This design was run with modified .lib files in place of the original ASAP7 PDK's. Gate delays, capacitances and power were changed (see the excerpt below), so these are not the results of the original ASAP7. The PDK's .lef, .gds and wire RC files are unchanged.

--- src/rtl/rv32_types_pkg.sv ---
// Shared RV32 fetch types: instruction word, NOP encoding and the {pc, instr} entry
// carried by the fetch queues.
package rv32_types_pkg;
    typedef logic [31:0] rv_instr_t;

    localparam rv_instr_t NOP_INSTR       = 32'h0000_0013;
    localparam int        FETCH_BUF_DEPTH = 2;

    typedef struct packed {
        logic [31:0] pc;
        rv_instr_t   instr;
    } fetch_entry_t;
endpackage

--- src/rtl/rv32_fetch_fifo.sv ---
// Small synchronous FIFO of fetch entries with flush; used both as the in-flight PC
// queue and as the response buffer in front of decode.
module rv32_fetch_fifo
    import rv32_types_pkg::*;
#(
    parameter int DEPTH = FETCH_BUF_DEPTH
) (
    input  logic                   clk,
    input  logic                   rst,
    input  logic                   flush,
    input  logic                   push,
    input  fetch_entry_t           push_data,
    input  logic                   pop,
    output fetch_entry_t           head,
    output logic [$clog2(DEPTH):0] count
);
    localparam int AW = $clog2(DEPTH);

    fetch_entry_t   mem [DEPTH];
    logic [AW-1:0]  wr_ptr_reg;
    logic [AW-1:0]  rd_ptr_reg;
    logic [AW:0]    count_reg;
    logic           do_push;
    logic           do_pop;

    // A push into a full FIFO is legal when the head leaves in the same cycle.
    assign do_pop  = pop && (count_reg != '0);
    assign do_push = push && ((count_reg != (AW+1)'(DEPTH)) || do_pop);

    always_ff @(posedge clk) begin
        if (do_push && !flush) begin
            mem[wr_ptr_reg] <= push_data;
        end
    end

    always_ff @(posedge clk or posedge rst) begin
        if (rst) begin
            wr_ptr_reg <= '0;
            rd_ptr_reg <= '0;
            count_reg  <= '0;
        end else if (flush) begin
            wr_ptr_reg <= '0;
            rd_ptr_reg <= '0;
            count_reg  <= '0;
        end else begin
            if (do_push) begin
                wr_ptr_reg <= wr_ptr_reg + AW'(1);
            end
            if (do_pop) begin
                rd_ptr_reg <= rd_ptr_reg + AW'(1);
            end
            count_reg <= count_reg + (AW+1)'(do_push) - (AW+1)'(do_pop);
        end
    end

    assign head  = mem[rd_ptr_reg];
    assign count = count_reg;
endmodule

--- src/rtl/rv32_fetch_stage.sv ---
// RV32 instruction fetch stage: owns the PC, bounds outstanding requests by free buffer
// space, flushes on redirect. Optional RV32_FETCH_MISALIGN_CHECK_EN flags misaligned targets.
module rv32_fetch_stage
    import rv32_types_pkg::*;
#(
    parameter logic [31:0] RESET_PC  = 32'h0000_0000,
    parameter int          BUF_DEPTH = FETCH_BUF_DEPTH
) (
    input  logic        clk,
    input  logic        rst,
    output logic        imem_req_valid,
    output logic [31:0] imem_req_addr,
    input  logic        imem_req_ready,
    input  logic        imem_rsp_valid,
    input  logic [31:0] imem_rsp_data,
    input  logic        redirect_valid,
    input  logic [31:0] redirect_target,
    output logic        fetch_valid,
    output logic [31:0] fetch_instr,
    output logic [31:0] fetch_pc,
    input  logic        decode_ready,
    output logic        fetch_misaligned
);
    localparam int CW = $clog2(BUF_DEPTH) + 1;

    logic [31:0]   pc_reg, pc_next;
    logic [CW-1:0] outstanding_reg, outstanding_next;
    logic [CW-1:0] drop_reg, drop_next;
    logic [CW-1:0] pcq_count, buf_count;
    logic [CW:0]   occupancy;
    fetch_entry_t  pcq_push_data, pcq_head, rsp_entry, buf_head;
    logic          req_fire, rsp_keep, buf_valid, buf_pop;
    logic          misalign_halt, misalign_pend;
    logic          pcq_instr_unused;

    // Outstanding requests reserve buffer slots, so a response never finds the buffer full.
    assign occupancy      = {1'b0, outstanding_reg} + {1'b0, buf_count};
    assign imem_req_valid = !rst && !misalign_halt && (occupancy < (CW+1)'(BUF_DEPTH));
    assign imem_req_addr  = pc_reg;
    assign req_fire       = imem_req_valid && imem_req_ready;
    assign rsp_keep       = imem_rsp_valid && (drop_reg == '0);

    assign pcq_push_data    = '{pc: pc_reg, instr: NOP_INSTR};
    assign rsp_entry        = '{pc: pcq_head.pc, instr: imem_rsp_data};
    assign pcq_instr_unused = ^pcq_head.instr;

    rv32_fetch_fifo #(.DEPTH(BUF_DEPTH)) u_pc_queue (
        .clk       (clk),
        .rst       (rst),
        .flush     (redirect_valid),
        .push      (req_fire),
        .push_data (pcq_push_data),
        .pop       (rsp_keep),
        .head      (pcq_head),
        .count     (pcq_count)
    );

    rv32_fetch_fifo #(.DEPTH(BUF_DEPTH)) u_rsp_buf (
        .clk       (clk),
        .rst       (rst),
        .flush     (redirect_valid),
        .push      (rsp_keep),
        .push_data (rsp_entry),
        .pop       (buf_pop),
        .head      (buf_head),
        .count     (buf_count)
    );

    always_comb begin
        pc_next          = pc_reg;
        outstanding_next = outstanding_reg + CW'(req_fire) - CW'(imem_rsp_valid);
        drop_next        = drop_reg;
        if (req_fire) begin
            pc_next = pc_reg + 32'd4;
        end
        if (imem_rsp_valid && (drop_reg != '0)) begin
            drop_next = drop_reg - CW'(1);
        end
        // Everything still in flight after this cycle belongs to the abandoned path.
        if (redirect_valid) begin
            pc_next   = {redirect_target[31:2], 2'b00};
            drop_next = outstanding_next;
        end
    end

    always_ff @(posedge clk or posedge rst) begin
        if (rst) begin
            pc_reg          <= RESET_PC;
            outstanding_reg <= '0;
            drop_reg        <= '0;
        end else begin
            pc_reg          <= pc_next;
            outstanding_reg <= outstanding_next;
            drop_reg        <= drop_next;
        end
    end

`ifdef RV32_FETCH_MISALIGN_CHECK_EN
    logic halt_reg, pend_reg;

    always_ff @(posedge clk or posedge rst) begin
        if (rst) begin
            halt_reg <= 1'b0;
            pend_reg <= 1'b0;
        end else if (redirect_valid) begin
            halt_reg <= |redirect_target[1:0];
            pend_reg <= |redirect_target[1:0];
        end else if (pend_reg && decode_ready) begin
            pend_reg <= 1'b0;
        end
    end

    assign misalign_halt = halt_reg;
    assign misalign_pend = pend_reg;
`else
    logic target_low_unused;
    assign target_low_unused = |redirect_target[1:0];
    assign misalign_halt     = 1'b0;
    assign misalign_pend     = 1'b0;
`endif

    assign buf_valid = (buf_count != '0);
    assign buf_pop   = buf_valid && decode_ready && !misalign_pend;

    always_comb begin
        fetch_valid      = buf_valid;
        fetch_pc         = RESET_PC;
        fetch_instr      = NOP_INSTR;
        fetch_misaligned = 1'b0;
        if (misalign_pend) begin
            fetch_valid      = 1'b1;
            fetch_pc         = pc_reg;
            fetch_misaligned = 1'b1;
        end else if (buf_valid) begin
            fetch_pc    = buf_head.pc;
            fetch_instr = buf_head.instr;
        end
    end

    rsp_needs_outstanding: assert property (@(posedge clk) disable iff (rst)
        imem_rsp_valid |-> (outstanding_reg != '0));

    pcq_tracks_outstanding: assert property (@(posedge clk) disable iff (rst)
        ({1'b0, pcq_count} + {1'b0, drop_reg}) == {1'b0, outstanding_reg});
endmodule

--- config.mk ---
export PLATFORM = asap7
export DESIGN_NAME = rv32_fetch_stage
export DESIGN_NICKNAME = d
export VERILOG_FILES = /design/src/rtl/rv32_types_pkg.sv /design/src/rtl/rv32_fetch_fifo.sv /design/src/rtl/rv32_fetch_stage.sv
export SDC_FILE = /design/constraint.sdc
export NUM_CORES = 1
export LEC_CHECK = 0
export ABC_AREA = 0
export BC_NLDM_LIB_FILES = /design/modified/asap7sc7p5t_AO_RVT_FF_nldm_211120.lib /design/modified/asap7sc7p5t_INVBUF_RVT_FF_nldm_220122.lib /design/modified/asap7sc7p5t_OA_RVT_FF_nldm_211120.lib /design/modified/asap7sc7p5t_SIMPLE_RVT_FF_nldm_211120.lib /design/modified/asap7sc7p5t_SEQ_RVT_FF_nldm_220123.lib
export BUFFER_PORTS_ARGS = -buffer_cell BUFx2_ASAP7_75t_R
export CELL_PAD_IN_SITES_DETAIL_PLACEMENT = 1
export CELL_PAD_IN_SITES_GLOBAL_PLACEMENT = 2
export CORE_ASPECT_RATIO = 0.5
export CORE_MARGIN = 1.5
export CORE_UTILIZATION = 34
export CORNER = BC
export DETAILED_ROUTE_END_ITERATION = 12
export GPL_TIMING_DRIVEN = 0
export PLACE_DENSITY = 0.85
export SLEW_MARGIN = 10
export SYNTH_ARGS = -nofsm -noshare
export SYNTH_HDL_FRONTEND = slang
export SYNTH_SLANG_ARGS = --single-unit
--- constraint.sdc ---
# times in ps, capacitances in fF
create_clock -name clk -period 440 [get_ports clk]
set_input_delay 66 -clock clk [delete_from_list [all_inputs] [get_ports clk]]
set_output_delay 66 -clock clk [all_outputs]
set_load 1 [all_outputs]
--- asap7_excerpts/config.mk ---
# From asap7/config.mk (excerpt)
# The design's config.mk overrides what is set with ?=.
export DONT_USE_CELLS          = *x1p*_ASAP7* *xp*_ASAP7*
export DONT_USE_CELLS          += SDF* ICG*
export PLACE_DENSITY ?= 0.60
export MIN_ROUTING_LAYER       ?= M2
export MIN_CLK_ROUTING_LAYER   ?= M4
export MAX_ROUTING_LAYER       ?= M7
--- asap7_excerpts/tech.lef ---
# From asap7/lef/asap7_tech_1x_201209.lef (excerpt)
LAYER M1
  TYPE ROUTING ;
  DIRECTION VERTICAL ;
  PITCH 0.036 ;
  WIDTH 0.018 ;
END M1
LAYER M2
  TYPE ROUTING ;
  DIRECTION HORIZONTAL ;
  WIDTH 0.018 ;
  PITCH 0.045 0.036 ;
END M2
LAYER M3
  TYPE ROUTING ;
  DIRECTION VERTICAL ;
  PITCH 0.036 ;
  WIDTH 0.018 ;
END M3
LAYER M4
  TYPE ROUTING ;
  DIRECTION HORIZONTAL ;
  PITCH 0.048 ;
  WIDTH 0.024 ;
END M4
LAYER M5
  TYPE ROUTING ;
  DIRECTION VERTICAL ;
  PITCH 0.048 ;
  WIDTH 0.024 ;
END M5
LAYER M6
  TYPE ROUTING ;
  DIRECTION HORIZONTAL ;
  PITCH 0.064 ;
  WIDTH 0.032 ;
END M6
LAYER M7
  TYPE ROUTING ;
  DIRECTION VERTICAL ;
  PITCH 0.064 ;
  WIDTH 0.032 ;
  TYPE ROUTING ;
  DIRECTION VERTICAL ;
END M7
# From asap7/lef/asap7sc7p5t_28_R_1x_220121a.lef (excerpt)
SITE asap7sc7p5t
  CLASS CORE ;
  SIZE 0.054 BY 0.270 ;
END asap7sc7p5t
--- asap7_excerpts/setRC.tcl ---
# From asap7/setRC.tcl (excerpt)
# Resistance in kohm and capacitance in fF, per um of wire. Final timing uses extracted values instead.
set_layer_rc -layer M2 -resistance 4.62311E-02 -capacitance 1.84542E-01
set_layer_rc -layer M3 -resistance 3.63251E-02 -capacitance 1.53955E-01
set_layer_rc -layer M4 -resistance 2.03083E-02 -capacitance 1.89434E-01
set_layer_rc -layer M5 -resistance 1.93005E-02 -capacitance 1.71593E-01
set_layer_rc -layer M6 -resistance 1.18619E-02 -capacitance 1.76146E-01
set_layer_rc -layer M7 -resistance 1.25311E-02 -capacitance 1.47030E-01
set_wire_rc -signal -resistance 3.23151E-02 -capacitance 1.73323E-01
set_wire_rc -clock -resistance 5.13971E-02 -capacitance 1.44549E-01
--- asap7_excerpts/modified/cells.lib ---
/* modified .lib (not the original values) */
/* An excerpt, not the whole library; the values are the modified ones that the flow read. Cells:
   for some kinds of gate, the type with the most total area after synthesis of the first run. Some
   cells of the worst setup path after layout of the first run are included. Delay tables are given
   for some arcs of that path, cut to the rows and columns near its slews and loads. Where several
   tables fit an arc's edges, the slowest sets its delay; tables that set no delay on this path are
   left out. Further tables are examples, with their first few index points only. Units and nominal
   conditions, the same in each file, are given once. Other cells, attributes and tables are
   omitted. */
/* /design/modified/asap7sc7p5t_AO_RVT_FF_nldm_211120.lib (modified) */
library (asap7sc7p5t_AO_RVT_FF_nldm_211120) {
  delay_model : table_lookup;
  capacitive_load_unit (1,ff);
  leakage_power_unit : "1pW";
  time_unit : "1ps";
  voltage_unit : "1V";
  nom_voltage : 0.77;
  lu_table_template (delay_template_7x7_x1) {
    variable_1 : input_net_transition;
    variable_2 : total_output_net_capacitance;
  }
  cell (AO21x1_ASAP7_75t_R) {
    area : 0.08748;
    leakage_power () {
      value : 82.0151;
    }
    pin (Y) {
      direction : output;
      function : "(A1 * A2) + (B)";
      timing () {
        related_pin : "A1";
        timing_sense : positive_unate;
        timing_type : combinational;
        cell_rise (delay_template_7x7_x1) {
          index_1 ("5, 10");
          index_2 ("0.72, 1.44, 2.88");
          values ( \
            "19.3196, 22.8837, 29.2675", \
            "20.6953, 24.2651, 30.6404" \
          );
        }
      }
    }
    pin (A1) {
      direction : input;
      capacitance : 0.620008;
    }
    pin (A2) {
      direction : input;
      capacitance : 0.634173;
    }
    pin (B) {
      direction : input;
      capacitance : 0.634463;
    }
  }
}
/* /design/modified/asap7sc7p5t_INVBUF_RVT_FF_nldm_220122.lib (modified) */
library (asap7sc7p5t_INVBUF_RVT_FF_nldm_211120) {
  lu_table_template (delay_template_7x7_x1) {
    variable_1 : input_net_transition;
    variable_2 : total_output_net_capacitance;
  }
  cell (BUFx2_ASAP7_75t_R) {
    area : 0.0729;
    leakage_power () {
      value : 62.6246;
    }
    pin (Y) {
      direction : output;
      function : "A";
      timing () {
        related_pin : "A";
        timing_sense : positive_unate;
        timing_type : combinational;
        cell_fall (delay_template_7x7_x1) {
          index_1 ("10, 20");
          index_2 ("1.44, 2.88");
          values ( \
            "23.0005, 26.385", \
            "27.7827, 31.1805" \
          );
        }
      }
    }
    pin (A) {
      direction : input;
      capacitance : 0.617435;
    }
  }
  cell (BUFx3_ASAP7_75t_R) {
    area : 0.08748;
    pin (Y) {
      direction : output;
      function : "A";
      timing () {
        related_pin : "A";
        timing_sense : positive_unate;
        timing_type : combinational;
        cell_rise (delay_template_7x7_x1) {
          index_1 ("20, 40, 80");
          index_2 ("5.76, 11.52, 23.04");
          values ( \
            "31.2034, 39.2575, 54.9972", \
            "36.8126, 45.0079, 60.6778", \
            "44.1694, 52.3959, 68.16" \
          );
        }
        cell_fall (delay_template_7x7_x1) {
          index_1 ("20, 40, 80");
          index_2 ("2.88, 5.76, 11.52");
          values ( \
            "28.2764, 32.4299, 39.7929", \
            "35.4861, 39.8238, 47.3316", \
            "45.5917, 50.1764, 57.8603" \
          );
        }
      }
    }
    pin (A) {
      direction : input;
      capacitance : 0.742059;
    }
  }
  cell (BUFx6f_ASAP7_75t_R) {
    area : 0.1458;
    pin (Y) {
      direction : output;
      function : "A";
      timing () {
        related_pin : "A";
        timing_sense : positive_unate;
        timing_type : combinational;
        cell_fall (delay_template_7x7_x1) {
          index_1 ("20, 40");
          index_2 ("5.76, 11.52, 23.04");
          values ( \
            "27.6696, 31.8164, 39.2359", \
            "34.5627, 38.9018, 46.4814" \
          );
        }
      }
    }
    pin (A) {
      direction : input;
      capacitance : 1.42648;
    }
  }
  cell (INVx1_ASAP7_75t_R) {
    area : 0.04374;
    leakage_power () {
      value : 41.0964;
    }
    pin (Y) {
      direction : output;
      function : "!A";
      timing () {
        related_pin : "A";
        timing_sense : negative_unate;
        timing_type : combinational;
        cell_rise (delay_template_7x7_x1) {
          index_1 ("5, 10");
          index_2 ("0.72, 1.44, 2.88");
          values ( \
            "7.92801, 10.9425, 16.8454", \
            "10.1841, 13.5095, 19.3858" \
          );
        }
      }
    }
    pin (A) {
      direction : input;
      capacitance : 0.779436;
    }
  }
}
/* /design/modified/asap7sc7p5t_OA_RVT_FF_nldm_211120.lib (modified) */
library (asap7sc7p5t_OA_RVT_FF_nldm_211120) {
  lu_table_template (delay_template_7x7_x1) {
    variable_1 : input_net_transition;
    variable_2 : total_output_net_capacitance;
  }
  power_lut_template (power_template_7x7_x1) {
    variable_1 : input_transition_time;
    variable_2 : total_output_net_capacitance;
  }
  cell (OA211x2_ASAP7_75t_R) {
    area : 0.11664;
    pin (Y) {
      direction : output;
      function : "(A1 * B * C) + (A2 * B * C)";
      timing () {
        related_pin : "B";
        timing_sense : positive_unate;
        timing_type : combinational;
        when : "(A1 * A2 * C)";
        cell_fall (delay_template_7x7_x1) {
          index_1 ("10, 20, 40, 80");
          index_2 ("1.44, 2.88");
          values ( \
            "39.6456, 43.8439", \
            "44.212, 48.4164", \
            "54.3738, 58.531", \
            "71.0773, 75.5554" \
          );
        }
      }
    }
    pin (A1) {
      direction : input;
      capacitance : 0.573636;
    }
    pin (A2) {
      direction : input;
      capacitance : 0.604644;
    }
    pin (B) {
      direction : input;
      capacitance : 0.463238;
    }
    pin (C) {
      direction : input;
      capacitance : 0.474097;
    }
  }
  cell (OA21x2_ASAP7_75t_R) {
    area : 0.10206;
    leakage_power () {
      value : 162.198;
    }
    pin (Y) {
      direction : output;
      function : "(A1 * B) + (A2 * B)";
      internal_power () {
        related_pin : "B";
        when : "(!A1 * A2)";
        rise_power (power_template_7x7_x1) {
          index_1 ("5, 10, 20");
          index_2 ("1.44, 2.88");
          values ( \
            "0.391347, 0.409458", \
            "0.380713, 0.397622", \
            "0.372141, 0.38424" \
          );
        }
      }
    }
    pin (A1) {
      direction : input;
      capacitance : 0.655458;
    }
    pin (A2) {
      direction : input;
      capacitance : 0.687399;
    }
    pin (B) {
      direction : input;
      capacitance : 0.6745;
    }
  }
}
/* /design/modified/asap7sc7p5t_SIMPLE_RVT_FF_nldm_211120.lib (modified) */
library (asap7sc7p5t_SIMPLE_RVT_FF_nldm_250407) {
  lu_table_template (delay_template_7x7) {
    variable_1 : input_net_transition;
    variable_2 : total_output_net_capacitance;
  }
  power_lut_template (power_template_7x7) {
    variable_1 : input_transition_time;
    variable_2 : total_output_net_capacitance;
  }
  cell (AND2x2_ASAP7_75t_R) {
    area : 0.08748;
    cell_leakage_power : 82.2506;
    leakage_power () {
      value : 82.2506;
    }
    pin (Y) {
      direction : output;
      function : "(A * B)";
      timing () {
        related_pin : "A";
        timing_sense : positive_unate;
        timing_type : combinational;
        cell_rise (delay_template_7x7) {
          index_1 ("5, 10, 20");
          index_2 ("1.44, 2.88, 5.76");
          values ( \
            "17.5918, 20.604, 25.8001", \
            "18.766, 21.7753, 26.9646", \
            "20.8615, 23.8868, 29.0915" \
          );
        }
      }
    }
    pin (A) {
      direction : input;
      capacitance : 0.644701;
    }
    pin (B) {
      direction : input;
      capacitance : 0.657793;
    }
  }
  cell (NAND2x1_ASAP7_75t_R) {
    area : 0.08748;
    cell_leakage_power : 75.2135;
    leakage_power () {
      value : 75.2135;
    }
    pin (Y) {
      direction : output;
      function : "(!A) + (!B)";
      timing () {
        related_pin : "B";
        timing_sense : negative_unate;
        timing_type : combinational;
        cell_fall (delay_template_7x7) {
          index_1 ("20, 40, 80");
          index_2 ("2.88, 5.76, 11.52");
          values ( \
            "15.7591, 22.7718, 36.0355", \
            "19.8252, 28.9202, 43.0877", \
            "24.5858, 36.7518, 55.2068" \
          );
        }
      }
      internal_power () {
        related_pin : "B";
        rise_power (power_template_7x7) {
          index_1 ("5, 10, 20");
          index_2 ("0.72, 1.44");
          values ( \
            "0.300431, 0.328468", \
            "0.274011, 0.298336", \
            "0.26467, 0.279222" \
          );
        }
      }
    }
    pin (A) {
      direction : input;
      capacitance : 1.14372;
    }
    pin (B) {
      direction : input;
      capacitance : 1.14538;
    }
  }
  cell (NOR2x1_ASAP7_75t_R) {
    area : 0.08748;
    cell_leakage_power : 38.992;
    leakage_power () {
      value : 38.992;
    }
    pin (Y) {
      direction : output;
      function : "(!A * !B)";
      timing () {
        related_pin : "A";
        timing_sense : negative_unate;
        timing_type : combinational;
        cell_rise (delay_template_7x7) {
          index_1 ("5, 10, 20");
          index_2 ("0.72, 1.44, 2.88");
          values ( \
            "8.23732, 10.5307, 15.0163", \
            "9.71692, 12.0835, 16.5916", \
            "11.6231, 14.4448, 19.4539" \
          );
        }
      }
    }
    pin (A) {
      direction : input;
      capacitance : 1.11123;
    }
    pin (B) {
      direction : input;
      capacitance : 1.12627;
    }
  }
  cell (OR3x1_ASAP7_75t_R) {
    area : 0.08748;
    cell_leakage_power : 104.114;
    leakage_power () {
      value : 104.114;
    }
    pin (Y) {
      direction : output;
      function : "(A) + (B) + (C)";
      timing () {
        related_pin : "A";
        timing_sense : positive_unate;
        timing_type : combinational;
        cell_rise (delay_template_7x7) {
          index_1 ("5, 10");
          index_2 ("0.72, 1.44");
          values ( \
            "12.9812, 15.6859", \
            "14.8099, 17.518" \
          );
        }
      }
    }
    pin (A) {
      direction : input;
      capacitance : 0.692917;
    }
    pin (B) {
      direction : input;
      capacitance : 0.649978;
    }
    pin (C) {
      direction : input;
      capacitance : 0.685044;
    }
  }
  cell (TIEHIx1_ASAP7_75t_R) {
    area : 0.04374;
    cell_leakage_power : 0.648635;
    leakage_power () {
      value : 0.648635;
    }
    pin (H) {
      direction : output;
      function : "1";
    }
  }
  cell (XNOR2x2_ASAP7_75t_R) {
    area : 0.16038;
    cell_leakage_power : 208.393;
    leakage_power () {
      value : 208.393;
    }
    pin (Y) {
      direction : output;
      function : "(A * B) + (!A * !B)";
      timing () {
        related_pin : "A";
        timing_sense : non_unate;
        timing_type : combinational;
        cell_rise (delay_template_7x7) {
          index_1 ("5, 10");
          index_2 ("1.44, 2.88");
          values ( \
            "34.628, 38.4145", \
            "36.5575, 40.353" \
          );
        }
      }
    }
    pin (A) {
      direction : input;
      capacitance : 1.07142;
    }
    pin (B) {
      direction : input;
      capacitance : 1.0042;
    }
  }
}
/* /design/modified/asap7sc7p5t_SEQ_RVT_FF_nldm_220123.lib (modified) */
library (asap7sc7p5t_SEQ_RVT_FF_nldm_220123) {
  lu_table_template (delay_template_7x7) {
    variable_1 : input_net_transition;
    variable_2 : total_output_net_capacitance;
  }
  power_lut_template (passive_power_template_7x1) {
    variable_1 : input_transition_time;
  }
  cell (DFFASRHQNx1_ASAP7_75t_R) {
    area : 0.37908;
    pin (QN) {
      direction : output;
      function : "IQN";
      timing () {
        related_pin : "CLK";
        timing_sense : non_unate;
        timing_type : rising_edge;
        cell_rise (delay_template_7x7) {
          index_1 ("20, 40");
          index_2 ("0.72, 1.44");
          values ( \
            "60.1035, 65.2754", \
            "65.8567, 71.0084" \
          );
        }
      }
    }
    pin (CLK) {
      direction : input;
      capacitance : 0.62894;
    }
    pin (D) {
      direction : input;
      capacitance : 0.779286;
    }
    pin (RESETN) {
      direction : input;
      capacitance : 1.00364;
    }
    pin (SETN) {
      direction : input;
      capacitance : 1.45558;
    }
    ff (IQN,IQNN) {
      clear : "!SETN";
      clocked_on : "CLK";
      next_state : "!D";
      preset : "!RESETN";
    }
  }
  cell (DFFHQNx1_ASAP7_75t_R) {
    area : 0.2916;
    leakage_power () {
      value : 156.726;
    }
    pin (QN) {
      direction : output;
      function : "IQN";
    }
    pin (CLK) {
      direction : input;
      capacitance : 0.652512;
      internal_power () {
        when : "(!D * !QN)";
        fall_power (passive_power_template_7x1) {
          index_1 ("5, 10");
          values ( \
            "1.03651, 1.02815" \
          );
        }
      }
    }
    pin (D) {
      direction : input;
      capacitance : 0.776687;
    }
    ff (IQN,IQNN) {
      clocked_on : "CLK";
      next_state : "!D";
    }
  }
}
# results with the modified .lib
# Word level (Yosys, flattened, before mapping)
# Memory sizes are Yosys's and may differ from the RTL's.
# Index checks and enable logic that the tools add are counted.
# W data, S select, Z words.
[classes]
reduce_logical = 25
magnitude_cmp = 1
n_addsub = 13
n_mux = 20
n_eq_ne = 2
[ops]
columns = ["cell", "count"]
rows = [
  ["$mux W32", 4],
  ["$add A32 B3 Y32 const B", 1],
  ["$reduce_bool A2 Y1", 9],
  ["$mux W1", 12],
  ["$logic_and A1 B1 Y1", 11],
  ["$mux W2", 4],
  ["$add A2 B1 Y2", 3],
  ["$sub A2 B1 Y2", 3],
  ["$add A1 B1 Y1 const B", 4],
  ["$ne A2 B2 Y1 const B", 2],
  ["$add A2 B2 Y3", 1],
  ["$lt A3 B2 Y1 const B", 1],
  ["$logic_not A1 Y1", 2],
  ["$logic_not A2 Y1", 1],
  ["$logic_or A1 B1 Y1", 2],
  ["$sub A2 B1 Y2 const B", 1],
]
[word_totals]
output_inout_bits = 99
mem_count = 2
mem_bits_rw = 192
regBits = 44
[memory_table]
columns = ["memory", "words", "width", "read_ports", "rd_clocked_by_memory_dff", "wr", "line_no", "source"]
rows = [
  ["u_rsp_buf.mem", 2, 64, 1, 0, 1, "rv32_fetch_fifo.sv:19", "fetch_entry_t mem [DEPTH];"],
  ["u_pc_queue.mem", 2, 32, 1, 0, 1, "rv32_fetch_fifo.sv:19", ""],
]

# Longest topological paths before layout
# Gate-level depths: netlist of the first run.
[logic_depth]
depth_word = 8
depth_mapped = 8
mapped_depth_nobuf = 5

# Hierarchy
# From an unflattened synthesis of the first run, not the netlist that was laid out.
[unflattened]
cells_unflattened = 1804
area_unflattened_um2 = 221.120
[modules_own_cells]
columns = ["module", "area_per_inst_um2", "seq_area_each_um2", "instances", "cells_per_inst"]
rows = [
  ["rv32_fetch_fifo at u_rsp_buf", 89.302, 38.841, 1, 733],
  ["rv32_fetch_fifo at u_pc_queue", 89.215, 38.841, 1, 733],
  ["rv32_fetch_stage", 42.603, 12.889, 1, 338],
]

# Least setup slack after synthesis of the first run
# OpenSTA, ideal clock, no wires.
[synth_timing]
kind = "input port to flip-flop"
from = "input rst"
to = "memory u_pc_queue.mem[1][10] in the netlist's numbering"
path_buffers = 2
setup_ps = 16.1
required_time_ps = 423.9
path_slack_ps = -33.7
cell_stages = 7
arrival_time_ps = 457.6
cell_sequence = "INVx1 AND4x1 AND3x1 BUFx2 BUFx2 NAND2x1 OA21x2"
[synth_between]
elab_chain_cells = 7
[synth_rtl]
columns = ["element", "line_no", "source"]
rows = [
  ["from (decl)", "rv32_fetch_stage.sv:10", "input logic rst,"],
  ["$logic_not A1 Y1 (no source line)", "-", ""],
  ["$logic_and A1 B1 Y1", "rv32_fetch_stage.sv:38", "assign imem_req_valid = !rst && !misalign_halt && (occupancy < (CW+1)'(BUF_DEPTH));"],
  ["$logic_and A1 B1 Y1", "rv32_fetch_stage.sv:40", "assign req_fire = imem_req_valid && imem_req_ready;"],
  ["$logic_and A1 B1 Y1", "rv32_fetch_fifo.sv:28", "assign do_push = push && ((count_reg != (AW+1)'(DEPTH)) || do_pop);"],
  ["$logic_and A1 B1 Y1", "rv32_fetch_fifo.sv:31", "if (do_push && !flush) begin"],
  ["$mux W1", "rv32_fetch_fifo.sv:31", ""],
  ["$mux W1 (not written as such)", "rv32_fetch_fifo.sv:32", "mem[wr_ptr_reg] <= push_data;"],
  ["to (decl)", "rv32_fetch_fifo.sv:19", ""],
]
# No other way between the ends.

# Worst setup path after layout of the first run
[layout_timing]
from = "register u_rsp_buf.count_reg[0], in the netlist u_rsp_buf.count[0]"
to = "output fetch_pc[19]"
[layout_between]
elab_chain_cells = 2
[layout_rtl]
columns = ["element", "line_no", "source"]
rows = [
  ["from (decl)", "rv32_fetch_fifo.sv:22", "logic [AW:0] count_reg;"],
  ["from (signal assigned)", "rv32_fetch_fifo.sv:52", "count_reg <= count_reg + (AW+1)'(do_push) - (AW+1)'(do_pop);"],
  ["$reduce_bool A2 Y1", "rv32_fetch_stage.sv:122", "assign buf_valid = (buf_count != '0);"],
  ["$mux W32", "rv32_fetch_stage.sv:134", "end else if (buf_valid) begin"],
  ["to (decl)", "rv32_fetch_stage.sv:20", "output logic [31:0] fetch_pc,"],
]
# No other way between the ends.

# The excerpt's cells in the synthesized netlist of the first run
[synth_cells_by_type]
columns = ["cell_type", "count", "total_area_um2"]
rows = [
  ["DFFHQNx1", 184, 53.654],
  ["NAND2x1", 192, 16.796],
  ["DFFASRHQNx1", 42, 15.921],
  ["OA21x2", 124, 12.655],
  ["AO21x1", 102, 8.923],
  ["OA211x2", 64, 7.465],
  ["NOR2x1", 68, 5.949],
  ["INVx1", 131, 5.730],
  ["BUFx2", 77, 5.613],
  ["AND2x2", 59, 5.161],
  ["XNOR2x2", 20, 3.208],
  ["OR3x1", 27, 2.362],
  ["BUFx3", 15, 1.312],
  ["BUFx6f", 1, 0.146],
  ["TIEHIx1", 1, 0.044],
  ["other types (15)", 99, 11.897],
  ["all cells", 1206, 156.837],
]

# Cell delays on the worst setup path of the routed design of the first run
# Loads are pin plus wire capacitance. Wire resistance can move a delay away from a plain table lookup.
[layout_path_start]
kind = "flip-flop to output port"
launch_clock_arrival_ps = 101.7
[layout_arcs]
columns = ["cell_type", "arc", "edges", "input_wire_delay_ps", "input_transition_ps", "output_load_fF", "arc_delay_ps"]
rows = [
  ["DFFASRHQNx1", "CLK to QN", "rise to rise", 0.0, 23.1, 0.87, 62.0],
  ["BUFx3", "A to Y", "rise to rise", 0.1, 20.6, 8.98, 35.1],
  ["NAND2x1", "B to Y", "rise to fall", 0.5, 34.1, 3.42, 19.8],
  ["BUFx6f", "A to Y", "fall to fall", 1.0, 28.4, 11.00, 33.6],
  ["BUFx3", "A to Y", "fall to fall", 0.7, 21.9, 6.66, 33.8],
  ["OA211x2", "B to Y", "fall to fall", 0.3, 23.4, 1.66, 46.5],
  ["BUFx2", "A to Y", "fall to fall", 0.4, 17.2, 1.28, 26.0],
]
[layout_capture]
arrival_time_ps = 361.7
required_time_ps = 374.0
path_slack_ps = 12.3

# results with the modified .lib
==> run metrics, run 1 <==
first-pass GRT wire length=6049 um; Area growth syn-to-layout=18.61%; max reg flops=124; worst reg2reg startpoint=drop_reg[0]$_DFFE_PP0P_; vias per cell=6.894; CTS tree=done; max-slew violation count=0; I/O pins=169; vias in the first global route=11310; Post-DP HPWL=2997 um; Final min period=427.7 ps; H-tree Lvls=1; initial core utilization=34.80%; Top FF cell, synth=DFFHQNx1; Remaining Overflow, GRT=0; final WL=3955 um; RSZ-0062 raised after global routing=false; area fraction in compound gates after synthesis=21.94%; Final Wtd Congestion=0.5640; maximum clock rate=2.338 GHz; CTS Sinks=226; row cnt=55; simple-gate share of the synthesized area=22.44%; count of unique library cells instantiated by Yosys=30; Sum Neg Setup Slack=0 ps; final worst-path cycle share=97.20%; Horiz. Die Dim=33.37 um; largest net degree at the start of global routing=47; adder-cell area share of the yosys netlist=0%; clock latency on the worst-skew pair=105 ps; Worst-path clk slew=24 ps; Critical Path RT=374 ps; Crit. Startpoint=u_rsp_buf.count[0]$_DFF_PP0_; crit path DAT=362 ps; CP startpoint kind=flip-flop; status=complete, no violations; DRC errors left=0; Worst Clk Skew=10.90 ps; post-route insts no fill=1645; mapped cell area=156.8 um2; main combinational cell family by area after synthesis=simple AND/OR/NAND/NOR gates; Clock Path Buffers=3; Die ar.=607.0 um2; Syn Area/Cell=0.1300 um2; nets@finish=1569; cell area after layout=186.0 um2; die height=18.19 um; ys async rst share=18.58%; Largest Register=u_rsp_buf.mem; critical path type=flip-flop to output pin; Initial DRT Pass Iterations=4; n_diodes=0; Final Hold Vio Count=0; DRT iter0 DRCs=190; total vias in the final route=11340; Port-buffer cells=160; antenna viol nets, final=0; placed cells=1549; crit end category=output pin; Pwr Density=24120 nW/um2; average wire per standard cell=2.404 um; core area=450.7 um2; dpl cell area=174.5 um2; XOR/XNOR share of the synthesized area=3.040%; CTS Buf Count=14; critical path fanouts, max=10; CTS root buffer=BUFx8; Worst VDD drop=6358 uV; max_slew headroom=71.77%; yosys warns=1; Gate Count Post-Synth=1206; Final Setup Violations=0; Hold Path Class=input port to flip-flop; worst-margin pin slew=90.35 ps; Yosys reg bits=226; share of cells above drive strength 1=41.27%; Hold Path Origin=imem_rsp_data[10]; sequential share of the synthesized area=44.36%; Max Cap Viol=0; gr usage total=7.724%; leakage=119.1 nW
==> logic make-up (layout without fill, tap and decap cells) <==
group,Yosys count,in the layout
buffers and inverters,224,480
AND/OR/NAND/NOR,393,393
other,2,47
XOR/XNOR,29,29
AO/OA/AOI/OAI,332,332
flip-flops,226,226
==> cells in the mapped netlist (2+ instances only) <==
cell type | count | area, um2
OA21x2 | 124 | 12.66
INVx1 | 131 | 5.730
AO221x1 | 2 | 0.2916
OR5x1 | 8 | 0.9331
OR3x1 | 27 | 2.362
OA211x2 | 64 | 7.465
AND3x1 | 14 | 1.225
AOI211x1 | 3 | 0.5249
BUFx2 | 77 | 5.613
NAND2x1 | 192 | 16.80
DFFASRHQNx1 | 42 | 15.92
BUFx3 | 15 | 1.312
AO31x2 | 2 | 0.4666
AND4x1 | 4 | 0.4082
NOR2x1 | 68 | 5.949
AO21x1 | 102 | 8.923
XNOR2x1 | 8 | 1.400
DFFHQNx1 | 184 | 53.65
XNOR2x2 | 20 | 3.208
AOI21x1 | 31 | 3.616
OAI21x1 | 4 | 0.4666
OR2x2 | 2 | 0.1750
OR4x1 | 17 | 1.735
AND2x2 | 59 | 5.161
==> final timing paths <==
| kind | to | slack, ps | cells after the start |
|---|---|---|---|
| setup / recovery | fetch_pc[19] | 12 | 6 |
| hold / removal | u_rsp_buf.mem[1][10]$_DFFE_PP_ | 4 | 3 |
| setup reg to reg | u_rsp_buf.mem[1][15]$_DFFE_PP_ | 64 | 7 |
| hold reg to reg | u_pc_queue.mem[0][31]$_DFFE_PP_ | 58 | 1 |
| max in group asynchronous | imem_req_addr[9]$_DFFE_PP0P_ | 324 | 5 |
| min in group asynchronous | outstanding_reg[1]$_DFF_PP0_ | 21 | 4 |
==> area by class of cell <==
class,instances,area (um2)
fillers,2797,264.6
multi-input cells,754,74.37
flip-flops and latches,226,69.58
repair buffers,232,17.31
plain buffers,93,7.465
inverters,131,5.745
clock buffers,19,4.797
well taps,138,4.024
tie cells,47,2.056
clock inverters,5,0.6853
==> stage by stage <==
step	hold slack [ps]	worst slack (ps)	power, mW	util [%]
finish	4.165	12.32	4.487	41.28
global route	0.03876	0.9310	4.603	41.28
CTS	0.1154	1.303	4.496	41.05
detailed placement	58.19	-9.192	3.709	38.72
global placement	57.85	-3.377	3.675	38.72
floorplan	55.94	74.04	3.482	-
==> placed cells by master (no fill, tap or decap) <==
cell type / n
AND2x2: 59
AND3x1: 14
AND4x1: 4
AO21x1: 102
AO221x1: 2
AO31x2: 2
AOI211x1: 3
AOI21x1: 31
BUFx10: 1
BUFx16f: 13
BUFx2: 294
BUFx3: 24
BUFx4: 2
BUFx4f: 3
BUFx6f: 4
BUFx8: 3
CKINVDCx16: 1
DFFASRHQNx1: 42
DFFHQNx1: 184
INVx1: 131
INVx2: 2
INVx3: 2
NAND2x1: 192
NAND3x2: 1
NOR2x1: 68
NOR3x1: 1
OA211x2: 64
OA21x2: 124
OAI21x1: 4
OR2x2: 2
OR3x1: 27
OR4x1: 17
OR5x1: 8
TIEHIx1: 42
TIELOx1: 5
XNOR2x1: 8
XNOR2x2: 20
XOR2x2: 1
==> worst max-delay path, cell delays in order, from the launching register on <==
cell and delay, ps:
DFFASRHQNx1 62, BUFx3 35, NAND2x1 20, BUFx6f 34
BUFx3 34, OA211x2 46, BUFx2 26
==> timing repair <==
item	CTS	global route
gates cloned	0	0
hold endpoints to repair	94	10
setup buffers	1	0
resized for setup	7	13
pin swaps	0	0
setup endpoints to repair	46	59
hold buffers	66	3
==> layer usage <==
| layer | GRT usage, % | share of wire [%] | vias to the layer above | wire [um] |
|---|---|---|---|---|
| M7 | 0 | 0 | - | 0 |
| M6 | 0 | 0 | 0 | 0 |
| M5 | 1.812 | 4.6 | 0 | 180 |
| M4 | 1.496 | 5.4 | 181 | 214 |
| M3 | 17.18 | 52 | 482 | 2039 |
| M2 | 16.69 | 38 | 6241 | 1521 |
| M1 | - | - | 4437 | - |
==> where the power goes <==
part           leakage [nW]  internal, mW  switching [mW]  total [mW]
Combinational          82.2         0.973           0.525        1.50
Clock                  3.90         0.466           0.336       0.802
Sequential             32.9          1.91           0.276        2.19
Total                   119          3.35            1.14        4.49
No activity file was read; power rests on OpenSTA's default activity.
==> inputs of run 2 (changes only) <==
Settings changed: PLACE_DENSITY 0.85 to 0.77.
# results with the modified .lib
==> run 2 against run 1 <==
Against the previous run:
- sequential power about the same
- critical path depth unchanged
- power increased by 1.8%
- first-iteration DRC count decreased by 2.1%
- combinational power about the same
- setup slack improved by 1.9 ps
- flip-flop and latch count unchanged
- hold slack got worse by 1.2 ps
- final area increased by 1.1%
- clock power increased by 10%
- global-route usage about the same
- critical path type unchanged
- highest routed layer unchanged
==> run metrics, run 2 (synthesis results as in run 1) <==
worst reg2reg startpoint=drop_reg[0]$_DFFE_PP0P_; H-tree Lvls=1 (unchanged); die height=18.19 um (unchanged); I/O pins=169 (unchanged); clock latency on the worst-skew pair=108 ps (+3 ps); Final Total Pwr=4.570 mW (+1.8%); Remaining Overflow, GRT=0 (unchanged); Hold Path Class=input port to flip-flop; Clock Path Buffers=3 (unchanged); crit path DAT=360 ps (-2 ps); final worst-path cycle share=96.76% (-0.44 points); max-slew violation count=0 (unchanged); most frequent CP cell=BUFx6f; Largest Register=u_rsp_buf.mem; post-placement setup slack=-8.681 ps (+0.5114 ps); core area=450.7 um2 (unchanged); most crowded layer after global routing=M2; row cnt=55 (unchanged); Final Setup Violations=0 (unchanged); antenna viol nets, final=0 (unchanged); Worst Clk Skew=12.15 ps (+1.252 ps); total vias in the final route=11370 (+0.23%); Final min period=425.7 ps (-1.928 ps); critical path fanouts, max=10 (unchanged); hold path depth=3 (unchanged); status=complete, no violations; Pwr Density=24300 nW/um2 (+0.72%); setup slack after layout=14.25 ps (+1.928 ps); commonest non-fill, non-tap cell in the layout=BUFx2; nets@finish=1582 (+0.83%); Worst Reg-to-Reg Cells=7 (unchanged); Finished Core Util=41.73% (+0.46 points); CTS Sinks=226 (unchanged); fillcell total=2899 (+3.6%); DR WL M3=1955 um (-4.1%); crit end category=output pin; Max Cap Viol=0 (unchanged); Hold Path Origin=imem_rsp_data[10]; post-route insts no fill=1658 (+0.79%); Final Hold Vio Count=0 (unchanged); critical path type=flip-flop to output pin; M3 Use GR=16.61% (-0.57 points); maximum clock rate=2.349 GHz (+0.45%); DRC errors left=0 (unchanged); RSZ-0062 raised after global routing=true; vias per cell=6.856 (-0.56%); CTS tree=done; initial core utilization=34.80% (unchanged); vias in the first global route=11200 (-0.94%); Final Wtd Congestion=0.5392 (-4.4%); Area growth syn-to-layout=19.92%; hold_ws=3.013 ps (-1.152 ps); placed cells=1549 (unchanged); largest net degree at the start of global routing=47 (unchanged); CP max stage cell=DFFASRHQNx1; Critical Path RT=374 ps (about the same); GRT M2 Usage=17.43% (+0.73 points); leakage=120.2 nW (+0.97%); average wire per standard cell=2.396 um (-0.36%); share of cells above drive strength 1=41.84% (+0.57 points); Worst VDD drop=6489 uV (+2.0%); Worst-path clk slew=26 ps (about the same); Post-DP HPWL=2970 um (-0.89%); CP peak stage delay=67 ps (+5 ps); M4 routed WL=205 um (-4.2%); Initial DRT Pass Iterations=4 (unchanged); worst-margin pin slew=94.56 ps (+4.209 ps); M2 wire length=1650 um (+8.5%); commonest non-fill, non-tap cells in the layout=BUFx2 (306), NAND2x1 (192), DFFHQNx1 (184); first-pass GRT wire length=6005 um (-0.73%); CP startpoint kind=flip-flop; crit-path cells=BUFx6f, NAND2x1, BUFx6f, BUFx4f, OA211x2, BUFx2; r2r setup slk=55 ps (-9 ps); reg-to-reg endpoint=u_rsp_buf.mem[1][63]$_DFFE_PP_; Die ar.=607.0 um2 (unchanged); final WL=3972 um (+0.43%); max_slew headroom=70.45% (-1.3 points); n_diodes=0 (unchanged); Horiz. Die Dim=33.37 um (unchanged); Port-buffer cells=160 (unchanged); CTS Buf Count=14 (unchanged); worst hold endpoint=u_rsp_buf.mem[1][10]$_DFFE_PP_; global routing usage on M4=1.527% (+0.031 points); CTS root buffer=BUFx8; DRT iter0 DRCs=186 (-2.1%); max reg flops=124 (unchanged); gr usage total=7.720% (about the same)
run 2: layer usage:
| metal | part of all wire, % | vias up |
|---|---|---|
| M5 | 4.0 | 0 |
| M7 | 0 | - |
| M2 | 42 | 6297 |
| M4 | 5.2 | 156 |
| M3 | 49 | 449 |
| M6 | 0 | 0 |
| M1 | - | 4465 |
run 2: layout make-up:
| cell class | instances | area (um2) | area share [%] |
|---|---|---|---|
| Multi-Input combinational cell | 754 | 74.37 | 39.54 |
| Sequential cell | 226 | 69.58 | 36.99 |
| Timing Repair Buffer | 245 | 18.20 | 9.674 |
| Buffer | 93 | 7.552 | 4.016 |
| Inverter | 131 | 5.745 | 3.054 |
| Clock buffer | 19 | 5.161 | 2.744 |
| Tap cell | 138 | 4.024 | 2.140 |
| Tie cell | 47 | 2.056 | 1.093 |
| Clock inverter | 5 | 1.400 | 0.7442 |
run 2: worst max-delay path by stage:
stage / from / slack (ps) / cells after the start / end
2_1_floorplan: rst / 74 / 7 / u_pc_queue.mem[1][10]$_DFFE_PP_
3_3_place_gp: rst / -8 / 8 / u_pc_queue.mem[1][24]$_DFFE_PP_
3_5_place_dp: rst / -9 / 8 / u_pc_queue.mem[1][22]$_DFFE_PP_
4_1_cts: u_rsp_buf.rd_ptr_reg$_DFFE_PP0P_ / -0.2 / 5 / fetch_pc[17]
5_1_grt: u_rsp_buf.count[0]$_DFF_PP0_ / -1 / 6 / fetch_pc[26]
6_report: u_rsp_buf.count[0]$_DFF_PP0_ / 14 / 6 / fetch_instr[22]
run 2: repair_timing:
| item | 4_1_cts | 5_1_grt |
|---|---|---|
| cloned | 0 | 1 |
| gates resized for setup | 11 | 11 |
| setup endpoints to repair | 53 | 60 |
| hold buffers | 71 | 10 |
| setup buffers | 1 | 0 |
| hold endpoints to repair | 94 | 21 |
run 2: metrics by stage:
step	TNS [ps]	area [um2]
6_report	0	188.1
3_5_place_dp	-283.4	174.5
5_1_grt	-5.229	188.1
2_1_floorplan	0	158.8
3_3_place_gp	-258.8	174.5
4_1_cts	-0.1736	186.5
run 2: power breakdown:
group | switching [mW] | total (mW) | internal, mW | leakage [nW]
registers | 0.273 | 2.18 | 1.91 | 32.9
clock network | 0.362 | 0.882 | 0.520 | 4.58
logic | 0.526 | 1.50 | 0.977 | 82.7
total | 1.16 | 4.57 | 3.41 | 120
run 2: critical path, delay by kind of cell, from the launching register on:
kind                   cells  cell delay (ps)
AO/OA/AOI/OAI              1               44
buffers and inverters      4              117
flip-flops                 1               67
AND/OR/NAND/NOR            1               19
==> inputs of run 3 (changes only) <==
Settings changed: ABC_AREA 0 to 1, CAP_MARGIN set to 10, CORE_ASPECT_RATIO 0.5 to 1.25, CORE_UTILIZATION 34 to 35, PLACE_DENSITY 0.77 to 0.79.
# results with the modified .lib
==> run 3 against run 2 <==
Against the previous run:
- combinational power is 7% lower
- die area is 0.88% lower
- global-route usage is 0.44 points higher
- synthesized area is 3.3% higher
- power is 5.1% lower
- critical path type unchanged
- highest routed layer unchanged
==> run metrics, run 3 <==
Gate Count Post-Synth=1237 (+2.6%); Remaining Overflow, GRT=0 (unchanged); average wire per standard cell=2.407 um (+0.48%); first-pass GRT wire length=6327 um (+5.4%); Initial DRT Pass Iterations=4 (unchanged); CTS Sinks=226 (unchanged); Yosys top cell by area=DFFHQNx1; Post-DP HPWL=3166 um (+6.6%); hold_ws=5.558 ps (+2.545 ps); CTS tree=done; Clock Path Buffers=3 (unchanged); Final min period=420.6 ps (-5.156 ps); max-slew violation count=0 (unchanged); Finished Core Util=41.94% (+0.21 points); placed cells=1619 (+4.5%); Top FF cell, synth=DFFHQNx1; Hold Path Origin=redirect_target[12]; maximum clock rate=2.378 GHz (+1.2%); status=complete, no violations; initial core utilization=35.46% (+0.66 points); DR WL M3=2019 um (+3.3%); cell area after layout=191.6 um2 (+1.9%); Final Total Pwr=4.335 mW (-5.1%); share of cells above drive strength 1=31.42% (-10 points); crit end category=output pin; M4 routed WL=284 um (+39%); Pwr Density=22630 nW/um2 (-6.9%); critical path fanouts, max=10 (unchanged); I/O pins=169 (unchanged); Hold Path Class=input port to flip-flop; Die ar.=601.6 um2 (-0.88%); DRC errors left=0 (unchanged); final worst-path cycle share=95.59% (-1.2 points); worst reg2reg startpoint=u_rsp_buf.count[0]$_DFF_PP0_; row cnt=88 (+60%); max_slew headroom=64.73% (-5.7 points); clock latency on the worst-skew pair=104 ps (-5 ps); top cells by count, synth=NOR2x1 (232), AO21x1 (230), DFFHQNx1 (184); core area=456.8 um2 (+1.4%); vias per cell=6.698 (-2.3%); ys async rst share=18.58% (unchanged); crit path DAT=355 ps (-5 ps); Sum Neg Setup Slack=0 ps (unchanged); multi-input logic area=79.50 um2 (+6.9%); Horiz. Die Dim=22.24 um (-33%); post-route insts no fill=1707 (+3.0%); dpl cell area=181.2 um2 (+3.8%); most frequent cell after synthesis=NOR2x1; n_diodes=0 (unchanged); H-tree Lvls=1 (unchanged); die height=27.05 um (+49%); fillcell total=2915 (+0.55%); Yosys reg bits=226 (unchanged); count of unique library cells instantiated by Yosys=32 (+6.7%); yosys warns=1 (unchanged); largest net degree at the start of global routing=24 (-49%); CTS root buffer=BUFx8; vias in the first global route=11180 (-0.16%); nets@finish=1593 (+0.70%); Worst Clk Skew=9.427 ps (-2.721 ps); post-synth top area share=33.13% (-1.1 points); total vias in the final route=11430 (+0.58%); worst-margin pin slew=112.9 ps (+18.32 ps); Worst VDD drop=5397 uV (-17%); Port-buffer cells=159 (-0.63%); Syn Area/Cell=0.1309 um2 (+0.68%); DRT iter0 DRCs=156 (-16%); final WL=4109 um (+3.4%); gr usage total=8.162% (+0.44 points); Area growth syn-to-layout=18.28%; commonest non-fill, non-tap cell in the layout=BUFx2; post-placement setup slack=61.89 ps (+70.57 ps); RSZ-0062 raised after global routing=false; max reg flops=124 (unchanged); antenna viol nets, final=0 (unchanged); main area contributors after synthesis=DFFHQNx1 (33%), NOR2x1 (13%), AO21x1 (12%), DFFASRHQNx1 (9.8%), NAND2x1 (5.0%); sequential share of the synthesized area=42.96% (-1.4 points); leakage=106.3 nW (-12%); M2 wire length=1689 um (+2.4%); Largest Register=u_rsp_buf.mem; mapped cell area=162.0 um2 (+3.3%); sequential standard cell area=69.58 um2 (unchanged); Final Setup Violations=0 (unchanged); critical path type=flip-flop to output pin; Max Cap Viol=0 (unchanged); Final Hold Vio Count=0 (unchanged); setup slack after layout=19.41 ps (+5.156 ps); Crit. Startpoint=u_rsp_buf.rd_ptr_reg$_DFFE_PP0P_; CTS Buf Count=14 (unchanged); Critical Path RT=374 ps (about the same); Worst-path clk slew=25 ps (about the same); commonest non-fill, non-tap cells in the layout=BUFx2 (270), NOR2x1 (232), AO21x1 (230); Final Wtd Congestion=0.5544 (+2.8%); CP startpoint kind=flip-flop
run 3: cell types whose count changed after synthesis, sizes merged, moves of 13 or more:
cell	change
OA211	-64
NAND2	-98
INV	-46
OA21	-77
AOI21	+32
OAI21	+20
OR3	-25
XNOR2	-28
AND2	-38
NAND3	+13
NOR2	+164
AO21	+178
run 3: kinds of logic (layout without fill, tap and decap cells):
kind of cell / after synthesis / after routing / synth area share [%]
AO/OA/AOI/OAI: 419 / 419 / 25.34
XOR/XNOR: 13 / 13 / 1.287
buffers and inverters: 179 / 428 / 7.931
flip-flops: 226 / 226 / 42.96
other: 2 / 47 / 0.05402
AND/OR/NAND/NOR: 398 / 398 / 22.43
run 3: cell type report:
type	count	share of cell area (%)
Inverter	85	1.971
Clock buffer	20	2.542
Multi-Input combinational cell	830	41.50
Buffer	94	4.985
Sequential cell	226	36.32
Tap cell	176	2.679
Timing Repair Buffer	225	8.775
Clock inverter	4	0.1522
Tie cell	47	1.073
run 3: metal layers:
layer	part of all wire [%]	GRT usage, %	up-vias
M1	-	-	4543
M2	41	18.54	6376
M3	49	17.13	420
M4	6.9	2.127	94
M5	2.8	1.677	0
M6	0	0	0
M7	0	0	-
run 3: power by group:
part | switching [mW] | internal, mW
logic | 0.543 | 0.845
registers | 0.253 | 1.91
clock network | 0.325 | 0.463
run 3: final timing paths:
path | end | slack (ps) | depth (start not counted)
max | fetch_pc[21] | 19 | 7
min | imem_req_addr[12]$_DFFE_PP0P_ | 6 | 3
max reg2reg | u_rsp_buf.mem[0][48]$_DFFE_PP_ | 70 | 9
min reg2reg | u_pc_queue.mem[1][18]$_DFFE_PP_ | 67 | 2
max in group asynchronous | imem_req_addr[29]$_DFFE_PP0P_ | 277 | 6
min in group asynchronous | u_rsp_buf.rd_ptr_reg$_DFFE_PP0P_ | 21 | 4
run 3: what timing repair did:
action	in CTS	in global routing
pin swaps	0	1
setup buffers	0	2
hold buffers	62	0
cloned	0	0
endpoints found under the setup margin	53	53
endpoints found under the hold margin	104	0
gates resized for setup	14	8
run 3: critical path, stage by stage (launching register included):
cell         delay (ps)
DFFASRHQNx1          67
BUFx6f               27
INVx2                13
BUFx6f               29
BUFx6f               29
AO21x1               30
AOI21x1              21
BUFx2                29
